The PDK used here is IHP SG13G2 with a modified .lib file: the timing, capacitance and power values were changed, while the .lef, .gds and wire RC files are unchanged. All results below are for the modified .lib, and differ from what the original PDK gives.

`config.mk`:
```
export PLATFORM = ihp-sg13g2
export DESIGN_NAME = operand_fetch_sequencer_flat
export DESIGN_NICKNAME = d
export VERILOG_FILES = /design/src/rtl/operand_fetch_sequencer_if.sv /design/src/rtl/operand_fetch_sequencer.sv /design/src/flat_wrapper.sv
export SDC_FILE = /design/constraint.sdc
export NUM_CORES = 1
export LEC_CHECK = 0
export BUFFER_PORTS_ARGS = -buffer_cell sg13g2_buf_1
export CAP_MARGIN = 0
export CORE_MARGIN = 17
export CORE_UTILIZATION = 30
export CTS_CLUSTER_SIZE = 5
export DETAILED_ROUTE_END_ITERATION = 10
export LIB_FILES = /design/modified/sg13g2_stdcell_typ_1p20V_25C.lib
export PLACE_DENSITY = 0.61
export SLEW_MARGIN = 40
export SYNTH_ARGS = -nofsm -noshare
export SYNTH_HDL_FRONTEND = slang
export SYNTH_SLANG_ARGS = --single-unit
```
`constraint.sdc`:
```
create_clock -name clk -period 1.01 [get_ports clk]
set_input_delay 0.101 -clock clk [delete_from_list [all_inputs] [get_ports clk]]
set_output_delay 0.101 -clock clk [all_outputs]
set_load 0.005 [all_outputs]
```
`src/rtl/operand_fetch_sequencer_if.sv`:
```
// ---------------------------------------------------------------------------
// operand_fetch_sequencer_if
//
// Shared data-cache read port used by the operand fetch sequencer.
//
// Handshake: the master raises memReqOut with memAddrOut and holds both
// unchanged until the slave returns memAckIn. The request is never withdrawn
// before its ack. memAckIn is sampled on the rising clock edge and may be high
// in the first cycle memReqOut is high (zero-wait). memDataIn is valid only
// in a cycle where memAckIn is high. memAckIn has no meaning while memReqOut
// is low.
//
// Signals:
//   memReqOut   master -> slave  read request
//   memAddrOut  master -> slave  [0:ADDR_W-1] read address
//   memAckIn    slave -> master  read completes this cycle
//   memDataIn   slave -> master  [0:ADDR_W-1] read data, valid with memAckIn
// ---------------------------------------------------------------------------
interface operand_fetch_sequencer_if #(
    parameter int ADDR_W = 64
);
    logic              memReqOut;
    logic [0:ADDR_W-1] memAddrOut;
    logic              memAckIn;
    logic [0:ADDR_W-1] memDataIn;

    modport master (
        output memReqOut,
        output memAddrOut,
        input  memAckIn,
        input  memDataIn
    );

    modport slave (
        input  memReqOut,
        input  memAddrOut,
        output memAckIn,
        output memDataIn
    );
endinterface

```
`src/rtl/operand_fetch_sequencer.sv`:
```
// ---------------------------------------------------------------------------
// operand_fetch_sequencer
//
// Latches the src1/src2/dest addresses of one instruction and issues the
// src1 and src2 memory reads one at a time over a single shared cache read
// port, then presents both operands to execute with doneOut. busyOut stalls
// the front of the pipe while the sequencer is not idle. A flush aborts the
// instruction; a request already on the cache port is drained (held until its
// ack, data discarded) so the cache never sees a request withdrawn.
//
// Optional feature macro: OPERAND_FETCH_DEDUP_EN
//   When defined, an instruction whose two memory sources share one address
//   issues a single read and copies the data into both operand registers.
//
// Ports:
//   clk, reset_n             clock, asynchronous active-low reset
//   startIn                  instruction addresses valid (accepted in IDLE)
//   isMemoryAccessSrc1In/2In source needs a memory read
//   memoryAddressSrc1In/2In  source addresses
//   memoryAddressDestIn      destination address (passed through)
//   flushIn                  abort current instruction
//   consumerStallIn          execute stage cannot accept the result
//   memIf                    cache read port (master modport)
//   busyOut                  high in every state except IDLE
//   doneOut                  operands valid (DONE state)
//   operand1DataOut/2        captured read data
//   memoryAddressDestOut     latched destination address
//   stateOut                 current FSM state, for observation
// ---------------------------------------------------------------------------
module operand_fetch_sequencer #(
    parameter int ADDR_W = 64
) (
    input  logic              clk,
    input  logic              reset_n,
    input  logic              startIn,
    input  logic              isMemoryAccessSrc1In,
    input  logic              isMemoryAccessSrc2In,
    input  logic [0:ADDR_W-1] memoryAddressSrc1In,
    input  logic [0:ADDR_W-1] memoryAddressSrc2In,
    input  logic [0:ADDR_W-1] memoryAddressDestIn,
    input  logic              flushIn,
    input  logic              consumerStallIn,
    operand_fetch_sequencer_if.master memIf,
    output logic              busyOut,
    output logic              doneOut,
    output logic [0:ADDR_W-1] operand1DataOut,
    output logic [0:ADDR_W-1] operand2DataOut,
    output logic [0:ADDR_W-1] memoryAddressDestOut,
    output logic [2:0]        stateOut
);

    localparam logic [2:0] IDLE  = 3'd0;
    localparam logic [2:0] RD1   = 3'd1;
    localparam logic [2:0] RD2   = 3'd2;
    localparam logic [2:0] DRAIN = 3'd3;
    localparam logic [2:0] DONE  = 3'd4;

    logic [2:0]        stateQ;
    logic [2:0]        stateD;
    logic              needSrc2Q;
    logic [0:ADDR_W-1] src2AddrQ;
    logic [0:ADDR_W-1] destAddrQ;
    // Address currently presented on the cache port. It is loaded with the
    // src1 address at start (so it doubles as the latched src1 address) and
    // switched to src2 only when the src1 read completes, which keeps it
    // stable across wait cycles and through DRAIN.
    logic [0:ADDR_W-1] memAddrQ;
    logic [0:ADDR_W-1] op1Q;
    logic [0:ADDR_W-1] op2Q;
    logic              goRd2;
    logic              startOk;

`ifdef OPERAND_FETCH_DEDUP_EN
    logic dupQ;
    assign goRd2 = needSrc2Q && !dupQ;
`else
    assign goRd2 = needSrc2Q;
`endif

    assign startOk = startIn && !flushIn;

    // Next-state logic. Flush outranks start, ack and consumer stall; an
    // unacknowledged read under flush must drain rather than drop the request.
    always_comb begin
        stateD = stateQ;
        case (stateQ)
            IDLE: begin
                if (startOk) begin
                    if (isMemoryAccessSrc1In)      stateD = RD1;
                    else if (isMemoryAccessSrc2In) stateD = RD2;
                    else                           stateD = DONE;
                end
            end
            RD1: begin
                if (flushIn)             stateD = memIf.memAckIn ? IDLE : DRAIN;
                else if (memIf.memAckIn) stateD = goRd2 ? RD2 : DONE;
            end
            RD2: begin
                if (flushIn)             stateD = memIf.memAckIn ? IDLE : DRAIN;
                else if (memIf.memAckIn) stateD = DONE;
            end
            DRAIN: begin
                if (memIf.memAckIn) stateD = IDLE;
            end
            DONE: begin
                if (flushIn || !consumerStallIn) stateD = IDLE;
            end
            default: stateD = IDLE;
        endcase
    end

    always_ff @(posedge clk or negedge reset_n) begin
        if (!reset_n) begin
            stateQ    <= IDLE;
            needSrc2Q <= 1'b0;
            src2AddrQ <= '0;
            destAddrQ <= '0;
            memAddrQ  <= '0;
            op1Q      <= '0;
            op2Q      <= '0;
`ifdef OPERAND_FETCH_DEDUP_EN
            dupQ      <= 1'b0;
`endif
        end else begin
            stateQ <= stateD;
            case (stateQ)
                IDLE: begin
                    if (startOk) begin
                        needSrc2Q <= isMemoryAccessSrc2In;
                        src2AddrQ <= memoryAddressSrc2In;
                        destAddrQ <= memoryAddressDestIn;
                        memAddrQ  <= isMemoryAccessSrc1In ? memoryAddressSrc1In
                                                          : memoryAddressSrc2In;
                        // Sources without a memory read present zero.
                        if (!isMemoryAccessSrc1In) op1Q <= '0;
                        if (!isMemoryAccessSrc2In) op2Q <= '0;
`ifdef OPERAND_FETCH_DEDUP_EN
                        dupQ <= isMemoryAccessSrc1In && isMemoryAccessSrc2In &&
                                (memoryAddressSrc1In == memoryAddressSrc2In);
`endif
                    end
                end
                RD1: begin
                    // Data arriving alongside a flush is discarded.
                    if (memIf.memAckIn && !flushIn) begin
                        op1Q     <= memIf.memDataIn;
                        memAddrQ <= src2AddrQ;
`ifdef OPERAND_FETCH_DEDUP_EN
                        if (dupQ) op2Q <= memIf.memDataIn;
`endif
                    end
                end
                RD2: begin
                    if (memIf.memAckIn && !flushIn) op2Q <= memIf.memDataIn;
                end
                default: ;
            endcase
        end
    end

    assign memIf.memReqOut  = (stateQ == RD1) || (stateQ == RD2) || (stateQ == DRAIN);
    assign memIf.memAddrOut = memAddrQ;

    assign busyOut              = (stateQ != IDLE);
    assign doneOut              = (stateQ == DONE);
    assign operand1DataOut      = op1Q;
    assign operand2DataOut      = op2Q;
    assign memoryAddressDestOut = destAddrQ;
    assign stateOut             = stateQ;

endmodule

```
`src/flat_wrapper.sv`:
```
// flat-port wrapper written by rule: the top's interface ports become plain ports
module operand_fetch_sequencer_flat 
#(
    parameter int ADDR_W = 64
)
  (clk, reset_n, startIn, isMemoryAccessSrc1In, isMemoryAccessSrc2In, memoryAddressSrc1In, memoryAddressSrc2In, memoryAddressDestIn, flushIn, consumerStallIn, busyOut, doneOut, operand1DataOut, operand2DataOut, memoryAddressDestOut, stateOut, memIf_memReqOut, memIf_memAddrOut, memIf_memAckIn, memIf_memDataIn);
  operand_fetch_sequencer_if #(.ADDR_W(ADDR_W)) memIf_i ();
  input  logic clk;
  input  logic reset_n;
  input  logic startIn;
  input  logic isMemoryAccessSrc1In;
  input  logic isMemoryAccessSrc2In;
  input  logic [0:ADDR_W-1] memoryAddressSrc1In;
  input  logic [0:ADDR_W-1] memoryAddressSrc2In;
  input  logic [0:ADDR_W-1] memoryAddressDestIn;
  input  logic flushIn;
  input  logic consumerStallIn;
  output logic busyOut;
  output logic doneOut;
  output logic [0:ADDR_W-1] operand1DataOut;
  output logic [0:ADDR_W-1] operand2DataOut;
  output logic [0:ADDR_W-1] memoryAddressDestOut;
  output logic [2:0] stateOut;
  output wire logic [$bits(memIf_i.memReqOut)-1:0] memIf_memReqOut;
  output wire logic [$bits(memIf_i.memAddrOut)-1:0] memIf_memAddrOut;
  input wire logic [$bits(memIf_i.memAckIn)-1:0] memIf_memAckIn;
  input wire logic [$bits(memIf_i.memDataIn)-1:0] memIf_memDataIn;
  assign memIf_memReqOut = memIf_i.memReqOut;
  assign memIf_memAddrOut = memIf_i.memAddrOut;
  assign memIf_i.memAckIn = memIf_memAckIn;
  assign memIf_i.memDataIn = memIf_memDataIn;
  operand_fetch_sequencer #(.ADDR_W(ADDR_W)) u_core (.clk(clk), .reset_n(reset_n), .startIn(startIn), .isMemoryAccessSrc1In(isMemoryAccessSrc1In), .isMemoryAccessSrc2In(isMemoryAccessSrc2In), .memoryAddressSrc1In(memoryAddressSrc1In), .memoryAddressSrc2In(memoryAddressSrc2In), .memoryAddressDestIn(memoryAddressDestIn), .flushIn(flushIn), .consumerStallIn(consumerStallIn), .memIf(memIf_i), .busyOut(busyOut), .doneOut(doneOut), .operand1DataOut(operand1DataOut), .operand2DataOut(operand2DataOut), .memoryAddressDestOut(memoryAddressDestOut), .stateOut(stateOut));
endmodule
```
`ihp-sg13g2_excerpts/config.mk`:
```
# Excerpt of ihp-sg13g2/config.mk
# The design's config.mk overrides what is set with ?=.
export DONT_USE_CELLS += \
sg13g2_lgcp_1 \
sg13g2_sighold \
sg13g2_slgcp_1 \
sg13g2_dfrbp_2
export MIN_ROUTING_LAYER    ?= Metal2
export MAX_ROUTING_LAYER    ?= Metal5
```
`ihp-sg13g2_excerpts/tech.lef`:
```
# Excerpt of ihp-sg13g2/lef/sg13g2_tech.lef
LAYER Metal1
  TYPE ROUTING ;
  DIRECTION HORIZONTAL ;
  PITCH 0.42 ;
  WIDTH 0.16 ;
END Metal1
LAYER Metal2
  TYPE ROUTING ;
  DIRECTION VERTICAL ;
  PITCH 0.48 ;
  WIDTH 0.20 ;
END Metal2
LAYER Metal3
  TYPE ROUTING ;
  DIRECTION HORIZONTAL ;
  PITCH 0.42 ;
  WIDTH 0.20 ;
END Metal3
LAYER Metal4
  TYPE ROUTING ;
  DIRECTION VERTICAL ;
  PITCH 0.48 ;
  WIDTH 0.20 ;
END Metal4
LAYER Metal5
  TYPE ROUTING ;
  DIRECTION HORIZONTAL ;
  PITCH 0.42 ;
  WIDTH 0.20 ;
END Metal5
# Excerpt of ihp-sg13g2/lef/sg13g2_stdcell.lef
SITE CoreSite
  CLASS CORE ;
  SIZE 0.48 BY 3.78 ;
END CoreSite
```
`ihp-sg13g2_excerpts/setRC.tcl`:
```
# Excerpt of ihp-sg13g2/setRC.tcl
# Resistance in kohm and capacitance in pF, per um of wire. Final timing uses extracted values instead.
set_layer_rc -layer Metal2 -resistance 2.53519E-03 -capacitance 1.69121E-04
set_layer_rc -layer Metal3 -resistance 1.54329E-03 -capacitance 1.82832E-04
set_layer_rc -layer Metal4 -resistance 6.31424E-04 -capacitance 1.66454E-04
set_layer_rc -layer Metal5 -resistance 6.84051E-04 -capacitance 8.57431E-05
set_wire_rc -signal -resistance 2.07259E-03 -capacitance 1.73072E-04
set_wire_rc -clock -resistance 2.48603E-03 -capacitance 1.44812E-04
```
`ihp-sg13g2_excerpts/modified/cells.lib`:
```
/* Modified .lib (not the original IHP SG13G2 values) */
/* Excerpt of the modified library that the flow read. It holds, for a selection of cell families,
   the type with the most total area after synthesis of the first run. Some cells of the worst setup
   path after layout of the first run are included. Some of that path's arcs have their delay table,
   with only the index points near the path's slews and loads. Where several tables fit an arc's
   edges, the slowest sets its delay; tables that set no delay on this path are left out. Further
   tables are examples, with their first few index points only. Everything else is left out. */
/* /design/modified/sg13g2_stdcell_typ_1p20V_25C.lib (modified) */
library (sg13g2_stdcell_typ_1p20V_25C) {
  delay_model : table_lookup;
  capacitive_load_unit (1,pf);
  leakage_power_unit : "1pW";
  time_unit : "1ns";
  voltage_unit : "1V";
  nom_voltage : 1.2;
  power_lut_template (POWER_7x7ds1) {
    variable_1 : input_transition_time;
    variable_2 : total_output_net_capacitance;
  }
  lu_table_template (TIMING_DELAY_7x7ds1) {
    variable_1 : input_net_transition;
    variable_2 : total_output_net_capacitance;
  }
  power_lut_template (passive_POWER_7x1ds1) {
    variable_1 : input_transition_time;
  }
  cell (sg13g2_a21o_1) {
    area : 12.7008;
    cell_leakage_power : 87.0628;
    pin (X) {
      direction : "output";
      function : "((A1*A2)+B1)";
    }
    pin (A1) {
      direction : "input";
      capacitance : 0.00399484;
    }
    pin (A2) {
      direction : "input";
      capacitance : 0.00412679;
    }
    pin (B1) {
      direction : "input";
      capacitance : 0.0038685;
    }
  }
  cell (sg13g2_a221oi_1) {
    area : 14.5152;
    pin (Y) {
      direction : "output";
      function : "!((A1*A2)+(B1*B2)+C1)";
      timing () {
        related_pin : "C1";
        timing_sense : negative_unate;
        timing_type : combinational;
        when : "(!A1 * !A2 * B1 * !B2)";
        cell_rise (TIMING_DELAY_7x7ds1) {
          index_1 ("0.0186, 0.0966, 0.174");
          index_2 ("0.001, 0.0234");
          values ( \
            "0.0754359, 0.282577", \
            "0.110649, 0.322623", \
            "0.135522, 0.362386" \
          );
        }
      }
    }
    pin (A1) {
      direction : "input";
      capacitance : 0.00436083;
    }
    pin (A2) {
      direction : "input";
      capacitance : 0.00441363;
    }
    pin (B1) {
      direction : "input";
      capacitance : 0.00429906;
    }
    pin (B2) {
      direction : "input";
      capacitance : 0.00444027;
    }
    pin (C1) {
      direction : "input";
      capacitance : 0.00419817;
    }
  }
  cell (sg13g2_and2_1) {
    area : 9.072;
    cell_leakage_power : 85.3182;
    pin (X) {
      direction : "output";
      function : "(A*B)";
      timing () {
        related_pin : "A";
        timing_sense : positive_unate;
        timing_type : combinational;
        cell_rise (TIMING_DELAY_7x7ds1) {
          index_1 ("0.0186, 0.0966");
          index_2 ("0.001, 0.0234, 0.039");
          values ( \
            "0.0709383, 0.144538, 0.1913", \
            "0.105381, 0.180022, 0.226703" \
          );
        }
      }
    }
    pin (A) {
      direction : "input";
      capacitance : 0.00266969;
    }
    pin (B) {
      direction : "input";
      capacitance : 0.00266293;
    }
  }
  cell (sg13g2_buf_2) {
    area : 9.072;
    pin (X) {
      direction : "output";
      function : "A";
      timing () {
        related_pin : "A";
        timing_sense : positive_unate;
        timing_type : combinational;
        cell_rise (TIMING_DELAY_7x7ds1) {
          index_1 ("0.0186, 0.0966, 0.174");
          index_2 ("0.001, 0.0468, 0.078");
          values ( \
            "0.0504615, 0.113582, 0.15297", \
            "0.0841576, 0.148251, 0.187596", \
            "0.10596, 0.171386, 0.210792" \
          );
        }
      }
    }
    pin (A) {
      direction : "input";
      capacitance : 0.00332646;
    }
  }
  cell (sg13g2_buf_4) {
    area : 14.5152;
    cell_leakage_power : 128.195;
    pin (X) {
      direction : "output";
      function : "A";
    }
    pin (A) {
      direction : "input";
      capacitance : 0.00470173;
    }
  }
  cell (sg13g2_dfrbpq_1) {
    area : 48.9888;
    cell_leakage_power : 193.996;
    pin (Q) {
      direction : "output";
      function : "IQ";
    }
    pin (CLK) {
      direction : "input";
      capacitance : 0.00293586;
      internal_power () {
        rise_power (passive_POWER_7x1ds1) {
          index_1 ("0.0186, 0.0966, 0.174");
          values ( \
            "0.0102735, 0.00991427, 0.00993882" \
          );
        }
      }
    }
    pin (D) {
      direction : "input";
      capacitance : 0.0015048;
    }
    pin (RESET_B) {
      direction : "input";
      capacitance : 0.00539186;
    }
    ff (IQ,IQN) {
      clear : "RESET_B'";
      clocked_on : "CLK";
      next_state : "D";
    }
  }
  cell (sg13g2_dfrbpq_2) {
    area : 50.8032;
    pin (Q) {
      direction : "output";
      function : "IQ";
      timing () {
        related_pin : "CLK";
        timing_sense : non_unate;
        timing_type : rising_edge;
        cell_fall (TIMING_DELAY_7x7ds1) {
          index_1 ("0.0186, 0.0966, 0.174");
          index_2 ("0.001, 0.0468");
          values ( \
            "0.141777, 0.194794", \
            "0.173717, 0.226673", \
            "0.195235, 0.248186" \
          );
        }
      }
    }
    pin (CLK) {
      direction : "input";
      capacitance : 0.0029458;
    }
    pin (D) {
      direction : "input";
      capacitance : 0.00150868;
    }
    pin (RESET_B) {
      direction : "input";
      capacitance : 0.00543856;
    }
    ff (IQ,IQN) {
      clear : "RESET_B'";
      clocked_on : "CLK";
      next_state : "D";
    }
  }
  cell (sg13g2_inv_1) {
    area : 5.4432;
    cell_leakage_power : 36.5419;
    pin (Y) {
      direction : "output";
      function : "!(A)";
      timing () {
        related_pin : "A";
        timing_sense : negative_unate;
        timing_type : combinational;
        cell_rise (TIMING_DELAY_7x7ds1) {
          index_1 ("0.0186, 0.0966");
          index_2 ("0.001, 0.0234, 0.039");
          values ( \
            "0.0191252, 0.0789541, 0.119167", \
            "0.0370451, 0.118462, 0.160278" \
          );
        }
      }
    }
    pin (A) {
      direction : "input";
      capacitance : 0.00410045;
    }
  }
  cell (sg13g2_mux2_1) {
    area : 18.144;
    cell_leakage_power : 147.803;
    pin (X) {
      direction : "output";
      function : "(!S*A0)+(S*A1)";
      timing () {
        related_pin : "A0";
        timing_sense : positive_unate;
        timing_type : combinational;
        cell_rise (TIMING_DELAY_7x7ds1) {
          index_1 ("0.0186, 0.0966");
          index_2 ("0.001, 0.0234, 0.039");
          values ( \
            "0.0909821, 0.172309, 0.223429", \
            "0.13188, 0.213591, 0.264821" \
          );
        }
      }
      internal_power () {
        related_pin : "S";
        rise_power (POWER_7x7ds1) {
          index_1 ("0.0186, 0.0966, 0.174");
          index_2 ("0.001, 0.0234");
          values ( \
            "0.0107106, 0.0111597", \
            "0.0106028, 0.0110291", \
            "0.010566, 0.0109088" \
          );
        }
      }
    }
    pin (A0) {
      direction : "input";
      capacitance : 0.00319763;
    }
    pin (A1) {
      direction : "input";
      capacitance : 0.0033173;
    }
    pin (S) {
      direction : "input";
      capacitance : 0.00580786;
    }
  }
  cell (sg13g2_nand3_1) {
    area : 9.072;
    cell_leakage_power : 35.7458;
    pin (Y) {
      direction : "output";
      function : "!(A*B*C)";
      timing () {
        related_pin : "A";
        timing_sense : negative_unate;
        timing_type : combinational;
        cell_rise (TIMING_DELAY_7x7ds1) {
          index_1 ("0.0186, 0.0966, 0.174");
          index_2 ("0.001, 0.0234");
          values ( \
            "0.0204949, 0.0715098", \
            "0.0394354, 0.105894", \
            "0.048834, 0.133218" \
          );
        }
      }
    }
    pin (A) {
      direction : "input";
      capacitance : 0.00311015;
    }
    pin (B) {
      direction : "input";
      capacitance : 0.00325025;
    }
    pin (C) {
      direction : "input";
      capacitance : 0.0032175;
    }
  }
  cell (sg13g2_nor2_1) {
    area : 7.2576;
    cell_leakage_power : 67.9973;
    pin (Y) {
      direction : "output";
      function : "!(A+B)";
      timing () {
        related_pin : "A";
        timing_sense : negative_unate;
        timing_type : combinational;
        cell_rise (TIMING_DELAY_7x7ds1) {
          index_1 ("0.0186, 0.0966");
          index_2 ("0.001, 0.0234, 0.039");
          values ( \
            "0.0318804, 0.131417, 0.199649", \
            "0.0498641, 0.15507, 0.223532" \
          );
        }
      }
    }
    pin (A) {
      direction : "input";
      capacitance : 0.00361841;
    }
    pin (B) {
      direction : "input";
      capacitance : 0.00347368;
    }
  }
  cell (sg13g2_o21ai_1) {
    area : 9.072;
    cell_leakage_power : 73.4512;
    pin (Y) {
      direction : "output";
      function : "!((A1+A2)*B1)";
      timing () {
        related_pin : "A2";
        timing_sense : negative_unate;
        timing_type : combinational;
        cell_fall (TIMING_DELAY_7x7ds1) {
          index_1 ("0.0186, 0.0966");
          index_2 ("0.001, 0.0234");
          values ( \
            "0.0271325, 0.0922344", \
            "0.0431703, 0.116431" \
          );
        }
      }
      internal_power () {
        related_pin : "B1";
        rise_power (POWER_7x7ds1) {
          index_1 ("0.0186, 0.0966, 0.174");
          index_2 ("0.001, 0.0234, 0.039");
          values ( \
            "0.00127734, 0.0016647, 0.00165895", \
            "0.00116167, 0.00148667, 0.00151607", \
            "0.0012735, 0.00137757, 0.00148041" \
          );
        }
      }
    }
    pin (A1) {
      direction : "input";
      capacitance : 0.00438302;
    }
    pin (A2) {
      direction : "input";
      capacitance : 0.00434278;
    }
    pin (B1) {
      direction : "input";
      capacitance : 0.00417252;
    }
  }
  cell (sg13g2_or2_1) {
    area : 9.072;
    cell_leakage_power : 45.958;
    pin (X) {
      direction : "output";
      function : "(A+B)";
    }
    pin (A) {
      direction : "input";
      capacitance : 0.00298719;
    }
    pin (B) {
      direction : "input";
      capacitance : 0.00277952;
    }
  }
  cell (sg13g2_or3_1) {
    area : 12.7008;
    pin (X) {
      direction : "output";
      function : "(A+B+C)";
      timing () {
        related_pin : "A";
        timing_sense : positive_unate;
        timing_type : combinational;
        cell_fall (TIMING_DELAY_7x7ds1) {
          index_1 ("0.0186, 0.0966, 0.174");
          index_2 ("0.001, 0.0234");
          values ( \
            "0.124987, 0.195434", \
            "0.150375, 0.220968", \
            "0.168097, 0.239802" \
          );
        }
      }
    }
    pin (A) {
      direction : "input";
      capacitance : 0.00313902;
    }
    pin (B) {
      direction : "input";
      capacitance : 0.00305843;
    }
    pin (C) {
      direction : "input";
      capacitance : 0.00290773;
    }
  }
}
```
Results with the modified .lib:
======== Word level (Yosys, flattened, before mapping) ========
Cells that the tools add are included.
storage, ports and cells
  register bits after elaboration ......... 324
  word-level logic and storage cells ...... 59
  output and inout bits ................... 262
cells by class
  multiplexer cells ....................... 23
  equality and inequality tests ........... 13
  reduce and logical (&&, ||, !) cells .... 16
operator list
  operator              count
  $mux W64              8
  $pmux W64 S2          3
  $mux W3               10
  $pmux W3 S5           1
  $ne A2 B1 Y1 const B  4
  $reduce_and A4 Y1     2
  $eq A3 B2 Y1 const B  2
  $ne A2 B2 Y1 const B  3
  $ne A3 B3 Y1 const B  2
  $reduce_and A5 Y1     1
  $reduce_bool A2 Y1    2
  $eq A3 B1 Y1 const B  1
  $eq A3 B3 Y1 const B  1
  $logic_not A3 Y1      1
  $logic_or A1 B1 Y1    3
  $reduce_and A3 Y1     1
  $reduce_bool A3 Y1    1
  $logic_and A1 B1 Y1   2
  $logic_not A1 Y1      2
  $mux W2               1
  $reduce_and A2 Y1     1

======== Depth between registers and ports, before layout ========
Gate-level depths: netlist of the first run.
  depth after elaboration ................. 4
  gate-level depth with buffers ........... 7

======== Worst setup path after synthesis of the first run ========
No wires, ideal clock.
  kind .................................... register -> register
  from .................................... register u_core.stateQ[0], in the netlist u_core.stateOut[0]
  to ...................................... register u_core.op2Q, in the netlist u_core.operand2DataOut[0]
  buffers on the path ..................... 3
  required time ........................... 0.905 ns
  stages on the path, launching flop included .. 8
  arrival time ............................ 0.983 ns
  path slack .............................. -0.078 ns
  cell sequence ........................... dfrbpq_1 > buf_4 > nor4_1 > nand2_1 > o21ai_1 > buf_4 > buf_2 > mux2_1
between the ends
  word-level cells in the longest chain between the ends .. 3
  elaborated cells on any way between the ends .. 8
RTL lines
  element                                               RTL line                        text
  start: declaration                                    operand_fetch_sequencer.sv:58   logic [2:0] stateQ;
  start signal: assignment                              operand_fetch_sequencer.sv:125  stateQ <= stateD;
  $eq A3 B2 Y1 or $logic_not A3 Y1 (tied branches)      operand_fetch_sequencer.sv:126  case (stateQ)
  $ne A2 B1 Y1 (no line), or another cell as far along  n/a
  $reduce_and A4 Y1 (no line)                           n/a
  end signal: assignment                                operand_fetch_sequencer.sv:154  if (memIf.memAckIn && !flushIn) op2Q <= memIf.memDataIn;
  end: declaration                                      operand_fetch_sequencer.sv:69   logic [0:ADDR_W-1] op2Q;
Parallel ways exist; a longest one is shown, timed or not.
A chain may end at the register's enable or synchronous reset.

======== Worst setup path in the final report of the first run ========
  from .................................... register u_core.stateQ[1], in the netlist u_core.stateOut[1]
  to ...................................... register u_core.op1Q, in the netlist u_core.operand1DataOut[13]
between the ends
  word-level cells in the longest chain between the ends .. 3
  elaborated cells on any way between the ends .. 8
RTL lines
  element                                               RTL line                        text
  $eq A3 B1 Y1 or $logic_not A3 Y1 (tied branches)      operand_fetch_sequencer.sv:126
  $ne A2 B1 Y1 (no line), or another cell as far along  n/a
  $reduce_and A4 Y1 (no line)                           n/a
  end signal: assignment                                operand_fetch_sequencer.sv:146  op1Q <= memIf.memDataIn;
  end: declaration                                      operand_fetch_sequencer.sv:68   logic [0:ADDR_W-1] op1Q;
Parallel ways exist; a longest one is shown, timed or not.

======== Cells and area after synthesis of the first run, for the excerpt's cell types ========
instances and area
  library cell                   count  area (um2)
  dfrbpq_1                       324    15,872.4
  mux2_1                         387    7,021.7
  o21ai_1                        68     616.9
  and2_1                         66     598.8
  nand3_1                        65     589.7
  buf_4                          27     391.9
  inv_1                          66     359.3
  buf_2                          21     190.5
  a21o_1                         5      63.5
  nor2_1                         7      50.8
  or2_1                          2      18.1
  a221oi_1                       1      14.5
  or3_1                          1      12.7
  types not in the excerpt (11)  51     498.9
  total                          1,091  26,299.7

======== Cell delays on the worst setup path of the routed design of the first run ========
Loads are pin plus wire capacitance. Wire resistance can move a delay away from a plain table lookup.
start of the path
  kind .................................... register -> register
  launch clock arrival .................... 0.3063 ns
arc by arc
  library cell  timing arc  transitions   wire delay to the input (ns)  input transition (ns)  fanout  output load (pF)  cell delay (ns)
  dfrbpq_2      CLK to Q    rise to fall  0.0000                        0.0196                 8       0.0428            0.1899
  or3_1         A to X      fall to fall  0.0005                        0.0666                 2       0.0113            0.1731
  a221oi_1      C1 to Y     fall to rise  0.0001                        0.0548                 1       0.0050            0.1287
  buf_2         A to X      rise to rise  0.0000                        0.1613                 2       0.0264            0.1383
  buf_8         A to X      rise to rise  0.0004                        0.0600                 3       0.0592            0.0882
  buf_2         A to X      rise to rise  0.0017                        0.0385                 1       0.0132            0.0759
  buf_8         A to X      rise to rise  0.0002                        0.0342                 7       0.0652            0.0784
  buf_8         A to X      rise to rise  0.0023                        0.0404                 8       0.0378            0.0726
  buf_2         A to X      rise to rise  0.0005                        0.0288                 2       0.0129            0.0712
  o21ai_1       A2 to Y     rise to fall  0.0001                        0.0333                 1       0.0047            0.0412
end of the path
  arrival time ............................ 1.3697 ns
  required time ........................... 1.2455 ns
  path slack .............................. -0.1242 ns

Results with the modified .lib:
==> results of run 1 <==
critical path, delay by kind of cell (launching register included):
kind / cells / cell delay, ns
AOI/OAI and AO/OA: 2 / 0.17
and+or+nand+nor: 1 / 0.17
buffers and inverters: 6 / 0.53
DFF: 1 / 0.19
metrics by stage:
| step | TNS [ns] | hold WS [ns] | std cells |
|---|---|---|---|
| after floorplan | -4.310 | 0.1786 | 1091 |
| after global placement | -32.65 | 0.2424 | 1770 |
| after detailed placement | -40.60 | 0.2431 | 1772 |
| after CTS | -6.001 | 0.001722 | 2068 |
| after global routing | -12.66 | 0.03153 | 2100 |
| final | -8.713 | 0.04709 | 2100 |
metal layers:
layer,vias up,track usage [%],routed length [um]
Metal2,5705,19.99,37600
Metal3,202,14.17,33680
Metal5,-,0,0
Metal1,6067,-,-
Metal4,0,0.2486,1741
sequential cells by signal, indices dropped and copies added, names as in the netlist:
register                     cells
u_core.memIf.memAddrOut         64
u_core.memoryAddressDestOut     64
u_core.operand1DataOut          64
u_core.operand2DataOut          64
u_core.src2AddrQ                64
u_core.stateOut                  3
u_core.goRd2                     1
worst paths after layout:
kind                                            startpoint                             end  slack, ns  depth (start not counted)
worst min register to register  u_core.operand1DataOut[11]      u_core.operand1DataOut[11]       0.25                          2
worst max-delay path                    u_core.stateOut[1]      u_core.operand1DataOut[13]      -0.12                          9
max in group asynchronous                          reset_n            u_core.src2AddrQ[62]       0.37                          5
worst min-delay path               memoryAddressSrc2In[53]            u_core.src2AddrQ[53]       0.05                          2
min in group asynchronous                          reset_n  u_core.memoryAddressDestOut[0]       0.20                          3
worst max register to register          u_core.stateOut[1]      u_core.operand1DataOut[13]      -0.12                          9
repair_timing:
item,CTS,global route
setup buffers,15,27
resized for setup,63,75
pin swaps,5,26
setup endpoints to repair,309,188
endpoints found under the hold margin,188,7
hold buffers,184,7
layout make-up:
| class | instances | area share, % |
|---|---|---|
| multi-input cells | 625 | 22.32 |
| flip-flops and latches | 324 | 38.36 |
| repair buffers | 987 | 27.81 |
| clock buffers | 98 | 10.65 |
| inverters | 66 | 0.8679 |
report_power, final:
part	switching [mW]	total [mW]	internal, mW
sequential	2.45	25.8	23.4
clock	5.90	23.2	17.3
combinational	6.15	17.5	11.4
kinds of logic (layout without fill, tap and decap cells):
kind of cell / after synthesis / count (layout) / share of synthesized area, %
buffers and inverters: 142 / 1151 / 4.664
and+or+nand+nor: 161 / 161 / 5.526
AOI/OAI and AO/OA: 77 / 77 / 2.759
DFF: 324 / 324 / 60.35
muxes: 387 / 387 / 26.70
Yosys cell counts, drive strengths merged:
| cell | number | area, um^2 |
|---|---|---|
| nand2b | 5 | 45.36 |
| mux2 | 387 | 7022 |
| or3 | 1 | 12.70 |
| nor2 | 7 | 50.80 |
| inv | 66 | 359.3 |
| a22oi | 2 | 21.70 |
| and2 | 66 | 598.8 |
| nor3 | 2 | 18.14 |
| a21oi | 1 | 9.072 |
| nand3b | 2 | 25.40 |
| nand3 | 65 | 589.7 |
| or2 | 2 | 18.14 |
| nor4 | 1 | 10.89 |
| o21ai | 68 | 616.9 |
| nor2b | 4 | 36.29 |
| buf | 76 | 867.3 |
| nand2 | 5 | 36.29 |
| dfrbpq | 324 | 15870 |
| nand4 | 1 | 10.89 |
| a21o | 5 | 63.50 |
| a221oi | 1 | 14.52 |
==> flow_summary.toml, run 1 <==
[sta]
rsz0062_at_grt = "true"
hold_viol = 0
relSlewSlack_pct = 90.78
worst_slack_ns = -0.1242
fin_skew_ns = 0.02998
period_needed_ns = 1.134
fmax_mhz = 881.7
period_share_pct = 112.3
finalMaxSlewViolations = 0
worst_slew_pin_slew_ns = 0.2311
setup_viol = 178
drv_fanout = 1

[worst_setup_path]
critical_path.cell_chain = "or3_1 -> a221oi_1 -> buf_2 -> buf_8 -> buf_2 -> buf_8 -> buf_8 -> buf_2 -> o21ai_1"
critPathMaxFanout = 8
required_ns = 1.25
crit_type = "flop to flop"
slowest_stage = "dfrbpq_2"
cp-start-kind = "flop"
worstPathArrival_ns = 1.37
max_stage_delay_ns = 0.19
cp-end-kind = "flop"

[flow_run]
maxCapViolations = 0

[finish]
nNetsFinal = 2350
fillers = 4540
multiInputGateArea_um2 = 9239
finalInstanceArea_um2 = 41400
insertedDiodeCount = 0
layout_commonest_cell = "buf_1"
ff_latch_area_um2 = 15880
layout_common_cells = "buf_1 (627), mux2_1 (387), dfrbpq_1 (321), dlygate4sd3_1 (191), buf_16 (136)"
final_core_util_pct = 48.10
layout-drive-gt1-share_pct = 13.29
areaGrowthSynthToFinish_pct = 57.40

[power]
p_per_area_nw_per_um2 = 1606
vdd.ir_drop.worst_mv = 24.23
finalPower_mw = 66.49
p_leak_nw = 1264

[clocking]
clock_sinks = 324
insertion_delay_ns = 0.34
cts-root-buf = "buf_16"
cts_buffers = 82
cts_tree = "done"
cts_htree_levels = 4
cts.path.max_buffers = 3
path_clk_slew_ns = 0.02

[floorplanning]
coreArea_um2 = 86060
rows = 77
fp.dieW_um = 330.1
start_util_pct = 30.56
ioPinCount = 526
die_h_um = 330.1
taps = 0
design.die.area_um2 = 109000

[global_routing]
antenna_found_initial = 0
grt.overflow.total = 0
grt_max_degree = 17
grt_pass1_vias = 13070
grt.total_usage_pct = 8.465
grt_pass1_wl_mm = 103.9

[synthesis]
synth_area_um2 = 26300
synth.avg_cell_area_um2 = 24.11
yosysSeqAreaShare_pct = 60.35
synth_fp_nets = 1355
synthDistinctLibCells = 24
yosys_warnings = 1
synthCells = 1091
ys_seq_elements = 324

[place]
dp_slack_ns = -0.1992
dp_hpwl_mm = 54.19
io_buffer_count = 525
dpl_cell_area_um2 = 32230
gp_congestion = 0.6236

[status]
violations = "max-fanout violations, negative setup slack"
outcome = "finished, violations left"

[min_path]
hp-class = "primary input to flop"

[routing]
routedWlPerCell_um = 34.78
post_drt_via_cell_ratio = 5.702
ant_nets = 0
first_pass_iters = 4
totalWireLength_mm = 73.03
drt_iter0_markers = 581
dr_total_vias = 11970
drc_errors = 0
(Power assumes the default switching activity.)
==> run 2, diff against run 1 <==
--- a/config.mk
+++ b/config.mk
@@ -12,7 +12,6 @@
 export CTS_CLUSTER_SIZE = 5
 export DETAILED_ROUTE_END_ITERATION = 10
 export LIB_FILES = /design/modified/sg13g2_stdcell_typ_1p20V_25C.lib
-export PLACE_DENSITY = 0.61
 export SLEW_MARGIN = 40
 export SYNTH_ARGS = -nofsm -noshare
 export SYNTH_HDL_FRONTEND = slang
Results with the modified .lib:
==> run 2 against run 1 <==
The flow still finishes with violations (max-fanout violations, negative setup slack). Non-clock buffer count increased by 13. Largest power group unchanged. Count of clock-buffer cells in the layout unchanged. Cell count grew 0.62%. Sequential share of layout area down 1.2 points. Critical path type unchanged. Global-route usage hardly changed. Critical endpoint is now u_core.operand1DataOut[55]. Hold slack worse by 0.0054 ns. First-iteration DRC count grew 9.1%. Clock power barely moved. Combinational power up 9.7%. Utilization up 1.5 points.
==> flow_summary.toml, run 2 (synthesis results as in run 1) <==
[status]
outcome = "finished, violations left"
violations = "max-fanout violations, negative setup slack"

[sta]
worst_slack_ns = -0.1512
drv_fanout = 1
hold_ws_ns = 0.04165
relSlewSlack_pct = 91.79
fmax_mhz = 861.2
setup_viol = 316
worst_slew_pin_slew_ns = 0.2059
period_needed_ns = 1.161
fin_skew_ns = 0.008693
period_share_pct = 115.0
rsz0062_at_grt = "true"
finalMaxSlewViolations = 0
hold_viol = 0

[floorplanning]
rows = 77
ioPinCount = 526
fp.dieW_um = 330.1
coreArea_um2 = 86060
design.die.area_um2 = 109000
taps = 0
die_h_um = 330.1
start_util_pct = 30.56

[worst_setup_path]
r2r_end = "u_core.operand1DataOut[55]"
cp-end-kind = "flop"
cp-start-kind = "flop"
worstPathArrival_ns = 1.37
critPathMaxFanout = 7
worst-r2r-setup-slack_ns = -0.15
reg2regPathDepth = 8
crit_type = "flop to flop"
required_ns = 1.22
rr_startpoint = "u_core.stateOut[0]"

[clocking]
cts-root-buf = "buf_16"
cts_tree = "done"
clock_sinks = 324
cts_htree_levels = 4
cts_buffers = 82
insertion_delay_ns = 0.32
path_clk_slew_ns = 0.02
cts.path.max_buffers = 3

[finish]
ff_latch_area_um2 = 15880
fillers = 4339
insertedDiodeCount = 0
layout_commonest_cell = "buf_1"
multiInputGateArea_um2 = 9244
nNetsFinal = 2363
finalInstanceArea_um2 = 42690
layout_common_cells = "buf_1 (618), mux2_1 (387), dfrbpq_1 (321), dlygate4sd3_1 (188), buf_16 (166)"
areaGrowthSynthToFinish_pct = 62.31
layout-drive-gt1-share_pct = 14.43

[flow_run]
maxCapViolations = 0

[place]
dp_hpwl_mm = 53.55
dpl_cell_area_um2 = 32250
gp_congestion = 0.6402
dp_slack_ns = -0.1927
io_buffer_count = 525

[global_routing]
busiest_layer = "Metal2"
gr-usage-metal4_pct = 0.2097
metal3_usage_pct = 14.11
antenna_found_initial = 0
grt_max_degree = 17
grt_pass1_wl_mm = 104.8
grt_pass1_vias = 13310
grt.total_usage_pct = 8.490
use_metal2_pct = 20.23
grt.overflow.total = 0

[power]
internal-power_mw = 53.29
p_switching_mw = 14.90
finalPower_mw = 68.19
p_per_area_nw_per_um2 = 1598
swShare_pct = 21.85
clkPwrFrac_pct = 33.9
vdd.ir_drop.worst_mv = 18.96
p_seq_share_pct = 37.9
p_comb_share_pct = 28.2
p_leak_nw = 1256

[routing]
wl_metal2_mm = 39.28
wl_metal3_mm = 33.39
first_pass_iters = 4
wl_metal4_mm = 2.238
dr_total_vias = 12310
drt_iter0_markers = 634
routedWlPerCell_um = 35.45
totalWireLength_mm = 74.90
post_drt_via_cell_ratio = 5.826
ant_nets = 0
drc_errors = 0

[min_path]
hp-class = "primary input to flop"
hold_start = "memoryAddressSrc2In[54]"
hold_depth = 2
worstHoldEndpoint = "u_core.src2AddrQ[54]"
run 2: changes by cell type in the layout (fill, tap and decap cells not counted):
cell	previous run	this run
buf_1	627	618
buf_16	136	166
buf_2	57	48
buf_4	20	17
buf_8	54	61
dlygate4sd3_1	191	188
nand2_1	3	4
nand2_2	2	1
nand2b_1	4	3
nand2b_2	1	2
nor2_1	4	3
nor2_2	3	4
run 2: layout make-up:
cell class,count,area share (%)
flip-flops and latches,324,37.20
repair buffers,1000,29.98
multi-input cells,625,21.66
clock buffers,98,10.33
inverters,66,0.8416
run 2: worst max-delay path by stage:
stage | startpoint | to | slack (ns) | cells after the start
after floorplan | u_core.stateOut[0] | u_core.memIf.memAddrOut[10] | -0.07 | 6
after global placement | u_core.stateOut[2] | u_core.memIf.memAddrOut[0] | -0.18 | 6
after detailed placement | u_core.stateOut[2] | u_core.memIf.memAddrOut[63] | -0.19 | 6
after CTS | u_core.stateOut[2] | u_core.memIf.memAddrOut[9] | -0.09 | 6
after global routing | u_core.stateOut[0] | u_core.operand1DataOut[49] | -0.19 | 8
final | u_core.stateOut[0] | u_core.operand1DataOut[55] | -0.15 | 8
run 2: through the flow:
step | setup TNS, ns | utilization, % | cells
after global placement | -24.85 | 37.48 | 1772
after global routing | -38.39 | 49.60 | 2113
after detailed placement | -31.74 | 37.48 | 1772
after CTS | -11.00 | 47.04 | 2071
final | -20.97 | 49.60 | 2113
after floorplan | -4.310 | - | 1091
run 2: repair_timing:
item | CTS | global route
hold buffers | 188 | 0
endpoints found under the hold margin | 189 | 0
cloned | 0 | 0
resized for setup | 69 | 141
setup buffers | 13 | 46
setup endpoints to repair | 318 | 301
pin swaps | 29 | 17
run 2: power by group through the flow:
| stage | sequential, mW | combinational, mW | clock, mW |
|---|---|---|---|
| floorplan | 25.0 | 8.18 | 0 |
| global placement | 25.8 | 14.6 | 0 |
| detailed placement | 25.8 | 14.8 | 0 |
| CTS | 25.8 | 16.4 | 23.3 |
| global route | 26.3 | 20.3 | 23.8 |
| finish | 25.8 | 19.2 | 23.1 |
run 2: worst max-delay path, stage by stage (launching register included):
cell and delay (ns):
dfrbpq_2 0.18, nand2b_1 0.10, a221oi_1 0.21, buf_4 0.22
buf_16 0.10, buf_16 0.07, buf_8 0.06, nand3_1 0.07
o21ai_1 0.05
run 2: layer usage:
metal | part of all wire (%) | vias to the layer above
Metal5 | 0 | -
Metal4 | 3.0 | 2
Metal3 | 45 | 292
Metal2 | 52 | 5912
Metal1 | - | 6105
==> run 3, diff against run 2 <==
--- a/config.mk
+++ b/config.mk
@@ -5,13 +5,15 @@
 export SDC_FILE = /design/constraint.sdc
 export NUM_CORES = 1
 export LEC_CHECK = 0
+export ABC_AREA = 0
 export BUFFER_PORTS_ARGS = -buffer_cell sg13g2_buf_1
 export CAP_MARGIN = 0
 export CORE_MARGIN = 17
-export CORE_UTILIZATION = 30
+export CORE_UTILIZATION = 47
 export CTS_CLUSTER_SIZE = 5
 export DETAILED_ROUTE_END_ITERATION = 10
 export LIB_FILES = /design/modified/sg13g2_stdcell_typ_1p20V_25C.lib
+export PLACE_DENSITY = 0.79
 export SLEW_MARGIN = 40
 export SYNTH_ARGS = -nofsm -noshare
 export SYNTH_HDL_FRONTEND = slang
Results with the modified .lib:
==> run 3 against run 2 <==
The run still ends with max-fanout violations, negative setup slack unresolved. Sequential share of layout area is 0.60 points higher. Utilization is 26 points higher. Cell count is 0.24% lower. Count of clock-buffer cells in the layout stayed put. Hold slack better by 0.0046 ns. Fmax is 3.7% lower. Sequential power hardly changed. Setup slack worse by 0.045 ns. Clock skew is 0.0070 ns higher. Power is 0.77% higher. Critical path depth is 1 lower. Die area is 33% lower.
==> flow_summary.toml, run 3 (synthesis results as in run 1) <==
[status]
outcome = "finished, violations left"
violations = "max-fanout violations, negative setup slack"

[power]
p_leak_nw = 556.5
vdd.ir_drop.worst_mv = 31.32
p_per_area_nw_per_um2 = 1636
finalPower_mw = 68.72

[routing]
totalWireLength_mm = 88.73
first_pass_iters = 5
routedWlPerCell_um = 42.09
dr_total_vias = 13940
drc_errors = 0
post_drt_via_cell_ratio = 6.614
drt_iter0_markers = 1115
ant_nets = 0

[finish]
areaGrowthSynthToFinish_pct = 59.72
layout_common_cells = "buf_1 (606), mux2_1 (387), dfrbpq_1 (321), dlygate4sd3_1 (193), buf_16 (136)"
fillers = 1726
insertedDiodeCount = 0
multiInputGateArea_um2 = 9253
nNetsFinal = 2358
stdcell_count = 2108
ff_latch_area_um2 = 15880
layout-drive-gt1-share_pct = 14.66
layout_commonest_cell = "buf_1"

[worst_setup_path]
crit_type = "flop to flop"
critPathMaxFanout = 8
critical_path_buf_inv_count = 3
reg2regPathDepth = 7
cp_num_cells = 7
critical_path.cell_chain = "or3_1 -> a221oi_1 -> buf_4 -> buf_8 -> buf_4 -> nand3_1 -> o21ai_1"
max_stage_delay_ns = 0.20
slowest_stage = "buf_4"
worstPathArrival_ns = 1.49
cp-start-kind = "flop"
cpLargestDelayFamily = "buffers and inverters"
cp-end-kind = "flop"
path_common_cell = "buf_4"
required_ns = 1.29

[global_routing]
grt_pass1_vias = 13680
grt_max_degree = 17
antenna_found_initial = 0
grt.overflow.total = 0
grt.total_usage_pct = 14.16
grt_pass1_wl_mm = 117.8

[clocking]
clock_sinks = 324
cts_htree_levels = 4
cts_tree = "done"
insertion_delay_ns = 0.39
cts_buffers = 82
path_clk_slew_ns = 0.02
cts-root-buf = "buf_8"
cts.path.max_buffers = 3

[sta]
drv_fanout = 1
worst_slack_ns = -0.1958
period_share_pct = 119.4
worst_slew_pin_slew_ns = 0.2429
period_needed_ns = 1.206
rsz0062_at_grt = "true"
fin_tns_setup_ns = -26.25
finalMaxSlewViolations = 0
setup_viol = 320
fmax_mhz = 829.4
relSlewSlack_pct = 90.31
hold_viol = 0
fin_skew_ns = 0.01564

[place]
dp_hpwl_mm = 50.47
gp_congestion = 0.6387
dp.cells = 1775
io_buffer_count = 525

[flow_run]
maxCapViolations = 0

[min_path]
hold_depth = 3
hp-class = "primary input to flop"

[floorplanning]
rows = 62
start_util_pct = 47.52
taps = 0
design.die.area_um2 = 73200
die_h_um = 270.6
ioPinCount = 526
fp.dieW_um = 270.6
coreArea_um2 = 55350
-- run 3: changes by cell type in the layout (fill, tap and decap cells not counted), moves of 5 or more --
cell,before,now
buf_16,166,136
dlygate4sd3_1,188,193
buf_1,618,606
buf_8,61,87
buf_2,48,53
-- run 3: cell type report --
cell class,count,area share (%)
clock buffers,98,10.44
inverters,66,0.8596
multi-input cells,625,22.03
flip-flops and latches,324,37.80
repair buffers,995,28.87
-- run 3: final timing paths --
check                                      startpoint                              to  slack, ns
max                                u_core.stateOut[2]      u_core.operand1DataOut[30]      -0.20
min                              isMemoryAccessSrc2In                    u_core.goRd2       0.05
max reg2reg                        u_core.stateOut[2]      u_core.operand1DataOut[30]      -0.20
min reg2reg                u_core.operand1DataOut[14]      u_core.operand1DataOut[14]       0.26
max in group asynchronous                     reset_n     u_core.memIf.memAddrOut[20]       0.44
min in group asynchronous                     reset_n  u_core.memoryAddressDestOut[0]       0.10
-- run 3: timing repair --
action / 4_1_cts / 5_1_grt
pin swaps: 4 / 19
hold buffers: 193 / 0
hold endpoints to repair: 232 / 0
endpoints found under the setup margin: 322 / 307
setup buffers: 13 / 32
gates cloned: 0 / 0
gates resized for setup: 85 / 98
-- run 3: report_power, final --
| group | internal [mW] | total [mW] | switching (mW) |
|---|---|---|---|
| clock network | 17.2 | 23.4 | 6.23 |
| logic | 12.1 | 19.2 | 7.14 |
| registers | 23.4 | 26.1 | 2.75 |
| total | 52.6 | 68.7 | 16.1 |
-- run 3: routing by layer --
| metal | GRT usage (%) | vias up | wire length [um] |
|---|---|---|---|
| Metal3 | 20.85 | 947 | 35330 |
| Metal1 | - | 6099 | - |
| Metal5 | 0.009433 | - | 213 |
| Metal2 | 35.96 | 6874 | 44660 |
| Metal4 | 1.488 | 22 | 8526 |
-- run 3: worst reg2reg max path: cells and delay by family, from the launching register on --
family,cells,stage delay [ns]
AOI/OAI and AO/OA,2,0.19
DFF,1,0.18
buffers and inverters,3,0.43
and+or+nand+nor,2,0.30
-- run 3: per-stage QoR --
| step | hold WS, ns | util, % | instance area [um^2] | setup WS [ns] |
|---|---|---|---|---|
| 5_1_grt | 0.04175 | 75.90 | 42010 | -0.2360 |
| 3_3_place_gp | 0.2430 | 58.32 | 32280 | -0.1307 |
| 3_5_place_dp | 0.2433 | 58.36 | 32300 | -0.3147 |
| 4_1_cts | 0.002867 | 73.43 | 40640 | -0.08488 |
| 6_report | 0.04630 | 75.90 | 42010 | -0.1958 |
| 2_1_floorplan | 0.1786 | - | 26380 | -0.07184 |
